File: src/rtl/alu32_rr_sched8_pkg.sv
// Shared definitions for the alu32_rr_sched8 scheduler slice.
// Contents: FSM state encoding, requester count and select width,
// and an index-to-one-hot helper used by the picker and the scheduler.
package alu32_rr_sched8_pkg;

    localparam int N_REQ = 8;
    localparam int SEL_W = 3;

    typedef enum logic [1:0] {
        S_IDLE  = 2'd0,
        S_ISSUE = 2'd1,
        S_WAIT  = 2'd2,
        S_RESP  = 2'd3
    } sched_state_t;

    // Expand a requester index into its one-hot vector.
    function automatic logic [N_REQ-1:0] idx_to_onehot(input logic [SEL_W-1:0] idx);
        logic [N_REQ-1:0] one_s;
        one_s = {{(N_REQ-1){1'b0}}, 1'b1};
        return one_s << idx;
    endfunction

endpackage

File: src/rtl/alu32_rr_sched8_rr_pick8.sv
// rr_pick8: combinational round-robin picker.
// Ports:
//   req    [7:0] request vector
//   ptr    [2:0] highest-priority index for this pick
//   any          at least one request is set
//   idx    [2:0] first set bit found scanning ptr, ptr+1, ... mod 8
//   onehot [7:0] one-hot form of idx, zero when any=0
module rr_pick8
    import alu32_rr_sched8_pkg::*;
(
    input  logic [N_REQ-1:0] req,
    input  logic [SEL_W-1:0] ptr,
    output logic             any,
    output logic [SEL_W-1:0] idx,
    output logic [N_REQ-1:0] onehot
);

    logic [SEL_W-1:0] cand_s;

    // Scan offsets from farthest to nearest so the nearest set bit to ptr is the last write.
    always_comb begin
        any    = |req;
        idx    = {SEL_W{1'b0}};
        cand_s = {SEL_W{1'b0}};
        for (int i = N_REQ - 1; i >= 0; i--) begin
            cand_s = ptr + SEL_W'(i);
            if (req[cand_s]) begin
                idx = cand_s;
            end else begin
                idx = idx;
            end
        end
        if (any) begin
            onehot = idx_to_onehot(idx);
        end else begin
            onehot = {N_REQ{1'b0}};
        end
    end

endmodule

File: src/rtl/alu32_rr_sched8.sv
// alu32_rr_sched8: round-robin scheduler sharing one multi-cycle ALU among 8 requesters.
// Ports:
//   clk, rst_n          clock (rising edge), asynchronous active-low reset
//   req        [7:0]    request levels, held until own resp_valid
//   gnt        [7:0]    one-hot grant, held ISSUE..RESP
//   sel        [2:0]    operand-mux select (granted index)
//   alu_start           one-cycle ALU launch pulse
//   alu_done            ALU completion strobe (only honoured in WAIT)
//   alu_result [DW-1:0] ALU result, valid with alu_done
//   resp_valid [7:0]    one-hot one-cycle response strobe
//   resp_data  [DW-1:0] captured result (0 on timeout), held until next response
//   resp_err            set with resp_valid when the ALU timed out
//   busy                high whenever the FSM is not IDLE
module alu32_rr_sched8
    import alu32_rr_sched8_pkg::*;
#(
    parameter int DW      = 32,
    parameter int TIMEOUT = 64,
    parameter int CNT_W   = 10
) (
    input  logic             clk,
    input  logic             rst_n,
    input  logic [7:0]       req,
    output logic [7:0]       gnt,
    output logic [2:0]       sel,
    output logic             alu_start,
    input  logic             alu_done,
    input  logic [DW-1:0]    alu_result,
    output logic [7:0]       resp_valid,
    output logic [DW-1:0]    resp_data,
    output logic             resp_err,
    output logic             busy
);

    sched_state_t      state_r;
    logic [SEL_W-1:0]  ptr_r;
    logic [CNT_W-1:0]  cnt_r;
    logic [N_REQ-1:0]  gnt_r;
    logic [SEL_W-1:0]  sel_r;
    logic              alu_start_r;
    logic [N_REQ-1:0]  resp_valid_r;
    logic [DW-1:0]     resp_data_r;
    logic              resp_err_r;
    logic              busy_r;

    logic              pick_any_s;
    logic [SEL_W-1:0]  pick_idx_s;
    logic [N_REQ-1:0]  pick_onehot_s;

    rr_pick8 u_pick (
        .req    (req),
        .ptr    (ptr_r),
        .any    (pick_any_s),
        .idx    (pick_idx_s),
        .onehot (pick_onehot_s)
    );

    // Scheduler FSM; every output is a register written here.
    always_ff @(posedge clk or negedge rst_n) begin
        if (!rst_n) begin
            state_r      <= S_IDLE;
            ptr_r        <= {SEL_W{1'b0}};
            cnt_r        <= {CNT_W{1'b0}};
            gnt_r        <= {N_REQ{1'b0}};
            sel_r        <= {SEL_W{1'b0}};
            alu_start_r  <= 1'b0;
            resp_valid_r <= {N_REQ{1'b0}};
            resp_data_r  <= {DW{1'b0}};
            resp_err_r   <= 1'b0;
            busy_r       <= 1'b0;
        end else begin
            case (state_r)
                S_IDLE: begin
                    if (pick_any_s) begin
                        gnt_r       <= pick_onehot_s;
                        sel_r       <= pick_idx_s;
                        alu_start_r <= 1'b1;
                        busy_r      <= 1'b1;
                        state_r     <= S_ISSUE;
                    end else begin
                        state_r     <= S_IDLE;
                    end
                end
                S_ISSUE: begin
                    alu_start_r <= 1'b0;
                    cnt_r       <= {CNT_W{1'b0}};
                    state_r     <= S_WAIT;
                end
                S_WAIT: begin
                    cnt_r <= cnt_r + {{(CNT_W-1){1'b0}}, 1'b1};
                    // A done on the terminal-count cycle is checked first, so it wins.
                    if (alu_done) begin
                        resp_data_r  <= alu_result;
                        resp_err_r   <= 1'b0;
                        resp_valid_r <= idx_to_onehot(sel_r);
                        state_r      <= S_RESP;
                    end else if (cnt_r == CNT_W'(TIMEOUT - 1)) begin
                        resp_data_r  <= {DW{1'b0}};
                        resp_err_r   <= 1'b1;
                        resp_valid_r <= idx_to_onehot(sel_r);
                        state_r      <= S_RESP;
                    end else begin
                        state_r      <= S_WAIT;
                    end
                end
                S_RESP: begin
                    resp_valid_r <= {N_REQ{1'b0}};
                    ptr_r        <= sel_r + {{(SEL_W-1){1'b0}}, 1'b1};
                    gnt_r        <= {N_REQ{1'b0}};
                    sel_r        <= {SEL_W{1'b0}};
                    busy_r       <= 1'b0;
                    state_r      <= S_IDLE;
                end
                default: begin
                    state_r      <= S_IDLE;
                    gnt_r        <= {N_REQ{1'b0}};
                    sel_r        <= {SEL_W{1'b0}};
                    alu_start_r  <= 1'b0;
                    resp_valid_r <= {N_REQ{1'b0}};
                    busy_r       <= 1'b0;
                end
            endcase
        end
    end

    assign gnt        = gnt_r;
    assign sel        = sel_r;
    assign alu_start  = alu_start_r;
    assign resp_valid = resp_valid_r;
    assign resp_data  = resp_data_r;
    assign resp_err   = resp_err_r;
    assign busy       = busy_r;

endmodule

File: config.mk
export PLATFORM = asap7
export DESIGN_NAME = alu32_rr_sched8
export DESIGN_NICKNAME = d
export VERILOG_FILES = /design/src/rtl/alu32_rr_sched8_pkg.sv /design/src/rtl/alu32_rr_sched8_rr_pick8.sv /design/src/rtl/alu32_rr_sched8.sv
export SDC_FILE = /design/constraint.sdc
export NUM_CORES = 1
export LEC_CHECK = 0
export ABC_AREA = 1
export BUFFER_PORTS_ARGS = -buffer_cell BUFx2_ASAP7_75t_R
export CAP_MARGIN = 20
export CORE_UTILIZATION = 35
export CORNER = BC
export DETAILED_ROUTE_END_ITERATION = 10
export PLACE_DENSITY = 0.55
export REMOVE_ABC_BUFFERS = 1
export SETUP_SLACK_MARGIN = 30.0
export SLEW_MARGIN = 20
export SYNTH_ARGS = -nofsm -noshare
export SYNTH_HDL_FRONTEND = slang
export SYNTH_HIERARCHICAL = 1
export SYNTH_MINIMUM_KEEP_SIZE = 0
export SYNTH_SLANG_ARGS = --single-unit
File: constraint.sdc
# times in ps, capacitances in fF
create_clock -name clk -period 355 [get_ports clk]
set_clock_uncertainty 20 [all_clocks]
set_input_delay 53.25 -clock clk [delete_from_list [all_inputs] [get_ports clk]]
set_output_delay 53.25 -clock clk [all_outputs]
set_load 1 [all_outputs]
==> results.md <==
- Detailed routing placed a total of 597 um of wire on M3.
- The worst setup path is captured at a flop.
- The remaining max-slew budget at the tightest pin is 0.498.
- During I/O placement, the number of pins put on the boundary was 97.
- Adding up every negative setup slack in the final design gives 0 ps.
- The critical path goes through INVx2 -> BUFx6f -> NAND2x1 -> INVx1 -> NOR2x1 -> NOR2x1 -> OA21x2 -> NOR2x1 -> INVx1 -> AO21x1 -> INVx1 -> OAI21x1 -> AOI21x1 -> NOR3x1 -> AO22x1.
- The layout cell share with drive strength beyond 1 is 0.244.
- The register-to-register path setup slack is 42 ps.
- The depth of the worst hold-timing path is 3.
- The startpoint identified for the worst hold timing path is alu_result[27].
- The total wire length is 1.31 mm.
- Setup violations remaining at the end of the flow were counted as 0.
- The Yosys step of the flow raised 33 warnings.
- Before CTS, the worst setup slack after placement is 34.3 ps.
- Across the run, the number of max-cap violations was 0.
- The via count of the first global-routing pass is 4411.
- For this block, wires on M2 add up to 575 um.
- The number of cells traversed by the worst register-to-register path is 15.
- The number of instances in the synthesized netlist is 503.
- TritonCTS built the clock tree.
- The proportion of synthesized chip area in sequential cells is 0.401.
- The endpoint of the lowest-slack register-to-register path is gnt[6]$_DFFE_PN0P_.
- The final hold violation count is 0.
- After clock tree synthesis, the clock-pin slew on the worst setup and hold paths is 18 ps.
- The largest single stage delay on the critical path is 48 ps.
- In this run the static leakage power is 36.1 nW.
- The later pin in the worst-skew pair is clocked with a latency of 46 ps.
- After legalization and detailed placement, the total HPWL measured 1.03 mm.
- Setup repair after global routing left no endpoint under its margin.
- The max-slew violation count is 0.
- The cell at the root of the clock tree is BUFx4_ASAP7_75t_R.
- The count of different cell masters after synthesis is 33.
- For this design, the sink count on the clock tree is 69.
- The total power density per cell area is 28400 nW/um2.
- For this block, the initial DRC count from the detailed router was 84.
- The flow ran to the end, and the final reports show no timing, DRC or antenna violations.
- The number of levels in the clock H-tree is 3.
- The required time at the worst-slack endpoint is 377 ps.
- After detailed routing, the number of vias per cell comes to 6.06.
- The total standard cell area after synthesis is 65.2 um2.
- The proportion of netlist area held by the largest area contributor is 0.401.
- The floorplan core area is 184 um2.
- The repair_antennas step left the layout with diodes totalling 0.
- Among all stages on the critical path, the largest delay is contributed by DFFASRHQNx1_ASAP7_75t_R.
- The maximum fanout along the worst path is 12.
- The wire length of the first global-routing pass is 2.13 mm.
- In this run, CTS created clock tree buffers numbering 9.
- Final hold analysis gives a worst-case slack of 8.05 ps.
- The global route total overflow is 0.
- Derived from the worst setup path, the maximum achievable clock frequency is 3200 MHz.
- For this configuration, the core starts out at a cell density of 0.355.
- After detailed routing, the number of remaining DRC violations is 0.
- In the post-route analysis, the smallest setup slack over all paths is 42.3 ps.
- After synthesis the netlist holds a flip-flop and latch count of 69.
- For this block, the via count after detailed routing is 4649.
- The launch instance of the worst register-to-register path is ptr_r[0]$_DFFE_PN0P_.
- The final core utilization is 0.427.
- IR analysis of the VDD net gives a maximum drop of 6350 uV.
- Relative to the synthesized area, the layout overhead comes to 20.4%.
- In the finished design, the share of the clock period the worst path needs comes to 0.881.
- The detail route stage leaves a number of antenna-violating nets equal to 0.
- The slew of the pin with the lowest slew margin is 161 ps.
- The worst-case clock buffer depth is 2.
- A synthesized cell averages 0.130 um2.
- The count of standard-cell rows is 50.
- The pin count of the biggest net entering global routing is 46.
- The worst setup path is launched from a flop.
- The type of the worst setup path is reg -> reg.
- The post-CTS setup repair buffer count is 0.
- The routability congestion estimate from global placement is 0.534.
- After detailed routing, the average wire length per cell comes to 1.71 um.
- The floorplan step set the die width to 15.7 um.
- Detailed routing placed a total of 94 um of wire on M4.
- The endpoint arrival time on the critical path is 335 ps.
- The number of optimization iterations in the first detailed-route pass is 2.
- The total global-route track usage is 0.0665.
- The worst-case hold path end point is resp_data[27]$_DFFE_PN0P_.
- The path category of the worst min-delay check is in -> reg.
- Ranked by total cell area, the synthesized netlist is headed by DFFASRHQNx1_ASAP7_75t_R (40%), NAND2x1_ASAP7_75t_R (8.0%), AO21x1_ASAP7_75t_R (6.3%).
- The count of buffers from port buffering is 96.
- The shortest period the worst path allows is 313 ps.
- The cell type contributing the most total cell area after synthesis is DFFASRHQNx1_ASAP7_75t_R.
- The post-layout net count is 705.
- The total die area is 245 um2.
- In this run the vertical extent of the chip is 15.7 um.
- The fill cell instance count of the final layout is 961.
==> kinds of logic (layout without fill, tap and decap cells) <==
group                     after synthesis  in the layout  synth area share
other                                   1             69          0.000671
and+or+nand+nor                       169            169             0.253
AOI/OAI and AO/OA                     135            135             0.223
xor gates and xnor gates                7              7            0.0172
buffers and inverters                 122            218             0.105
DFF                                    69             69             0.401
==> cell usage after synthesis <==
cell type                number
INVx1_ASAP7_75t_R            92
DFFASRHQNx1_ASAP7_75t_R      69
NAND2x1_ASAP7_75t_R          60
AO21x1_ASAP7_75t_R           47
AND3x1_ASAP7_75t_R           39
NOR2x1_ASAP7_75t_R           39
OAI21x1_ASAP7_75t_R          35
AOI21x1_ASAP7_75t_R          30
AO22x1_ASAP7_75t_R           11
BUFx2_ASAP7_75t_R            11
NOR3x1_ASAP7_75t_R            9
AND2x2_ASAP7_75t_R            8
INVx2_ASAP7_75t_R             7
OA21x2_ASAP7_75t_R            6
NOR2x2_ASAP7_75t_R            5
BUFx6f_ASAP7_75t_R            4
NAND2x2_ASAP7_75t_R           4
XOR2x2_ASAP7_75t_R            4
BUFx3_ASAP7_75t_R             3
XNOR2x2_ASAP7_75t_R           3
BUFx12f_ASAP7_75t_R           2
INVx3_ASAP7_75t_R             2
NOR3x2_ASAP7_75t_R            2
OA22x2_ASAP7_75t_R            2
AO21x2_ASAP7_75t_R            1
AO32x1_ASAP7_75t_R            1
AOI22x1_ASAP7_75t_R           1
BUFx4f_ASAP7_75t_R            1
NAND3x1_ASAP7_75t_R           1
OAI22x1_ASAP7_75t_R           1
OR4x1_ASAP7_75t_R             1
OR5x1_ASAP7_75t_R             1
TIEHIx1_ASAP7_75t_R           1
==> metrics by stage <==
step | cells | area [um2] | total power [W]
after detailed placement | 751 | 76.3 | 0.00199
after global placement | 751 | 76.3 | 0.00199
after CTS | 767 | 78.5 | 0.00225
after floorplan | 550 | 65.9 | 0.00173
after global routing | 767 | 78.5 | 0.00233
final | 767 | 78.5 | 0.00223
==> placed cells by master (no fill, tap or decap), types with 2 or more instances in the layout <==
cell type,synthesis,final
AND2x2_ASAP7_75t_R,8,8
AND3x1_ASAP7_75t_R,39,39
AO21x1_ASAP7_75t_R,47,47
AO22x1_ASAP7_75t_R,11,11
AOI21x1_ASAP7_75t_R,30,30
BUFx12_ASAP7_75t_R,0,2
BUFx2_ASAP7_75t_R,11,96
BUFx3_ASAP7_75t_R,3,4
BUFx4_ASAP7_75t_R,0,9
BUFx8_ASAP7_75t_R,0,4
DFFASRHQNx1_ASAP7_75t_R,69,69
INVx1_ASAP7_75t_R,92,90
INVx2_ASAP7_75t_R,7,9
INVx3_ASAP7_75t_R,2,2
NAND2x1_ASAP7_75t_R,60,60
NAND2x2_ASAP7_75t_R,4,4
NOR2x1_ASAP7_75t_R,39,39
NOR2x2_ASAP7_75t_R,5,5
NOR3x1_ASAP7_75t_R,9,9
NOR3x2_ASAP7_75t_R,2,2
OA21x2_ASAP7_75t_R,6,6
OA22x2_ASAP7_75t_R,2,2
OAI21x1_ASAP7_75t_R,35,35
TIEHIx1_ASAP7_75t_R,1,69
XNOR2x2_ASAP7_75t_R,3,3
XOR2x2_ASAP7_75t_R,4,4
==> worst max-delay path: cells and delay by family (launching register included) <==
kind | cells | cell delay, ps
AOI/OAI and AO/OA | 5 | 96
buffers and inverters | 5 | 80
DFF | 1 | 48
and+or+nand+nor | 5 | 59
==> final cells by class <==
| type | instances | area [um2] | share of cell area |
|---|---|---|---|
| clock buffers | 15 | 2.08 | 0.0266 |
| clock inverters | 1 | 0.0875 | 0.00111 |
| inverters | 101 | 4.61 | 0.0587 |
| multi-input cells | 311 | 32.2 | 0.410 |
| flip-flops and latches | 69 | 26.2 | 0.333 |
| well taps | 100 | 2.92 | 0.0371 |
| tie cells | 69 | 3.02 | 0.0384 |
| repair buffers | 101 | 7.49 | 0.0954 |
==> power breakdown <==
group	internal, W	switching (W)
clock network	0.000150	0.000102
registers	0.000421	0.0000691
logic	0.000555	0.000934
==> per-layer routing <==
layer,global-route usage,vias up,share of wire
M4,0.0175,49,0.072
M3,0.123,210,0.45
M2,0.165,2546,0.44
M6,0,0,0
M5,0.0214,0,0.034
M7,0,-,0
M1,-,1844,-
==> sequential cells by signal (all words and copies together) (netlist names) <==
name and flops:
alu_start 1, busy 1, cnt_r 10, gnt 8, ptr_r 3, resp_data 32
resp_err 1, resp_valid 8, sel 3, state_r 2
==> worst max path at each step <==
stage,start,slack [ps],endpoint
after CTS,ptr_r[0]$_DFFE_PN0P_,32,gnt[6]$_DFFE_PN0P_
after global placement,ptr_r[0]$_DFFE_PN0P_,38,gnt[7]$_DFFE_PN0P_
after floorplan,ptr_r[0]$_DFFE_PN0P_,13,gnt[3]$_DFFE_PN0P_
after detailed placement,ptr_r[0]$_DFFE_PN0P_,34,gnt[3]$_DFFE_PN0P_
final,ptr_r[0]$_DFFE_PN0P_,42,gnt[6]$_DFFE_PN0P_
after global routing,ptr_r[0]$_DFFE_PN0P_,32,gnt[6]$_DFFE_PN0P_
==> repair_timing <==
| item | CTS | global route |
|---|---|---|
| hold buffers | 0 | 0 |
| setup endpoints to repair | 0 | 9 |
| gates resized for setup | 0 | 2 |
Power figures use the tool's default switching activity.
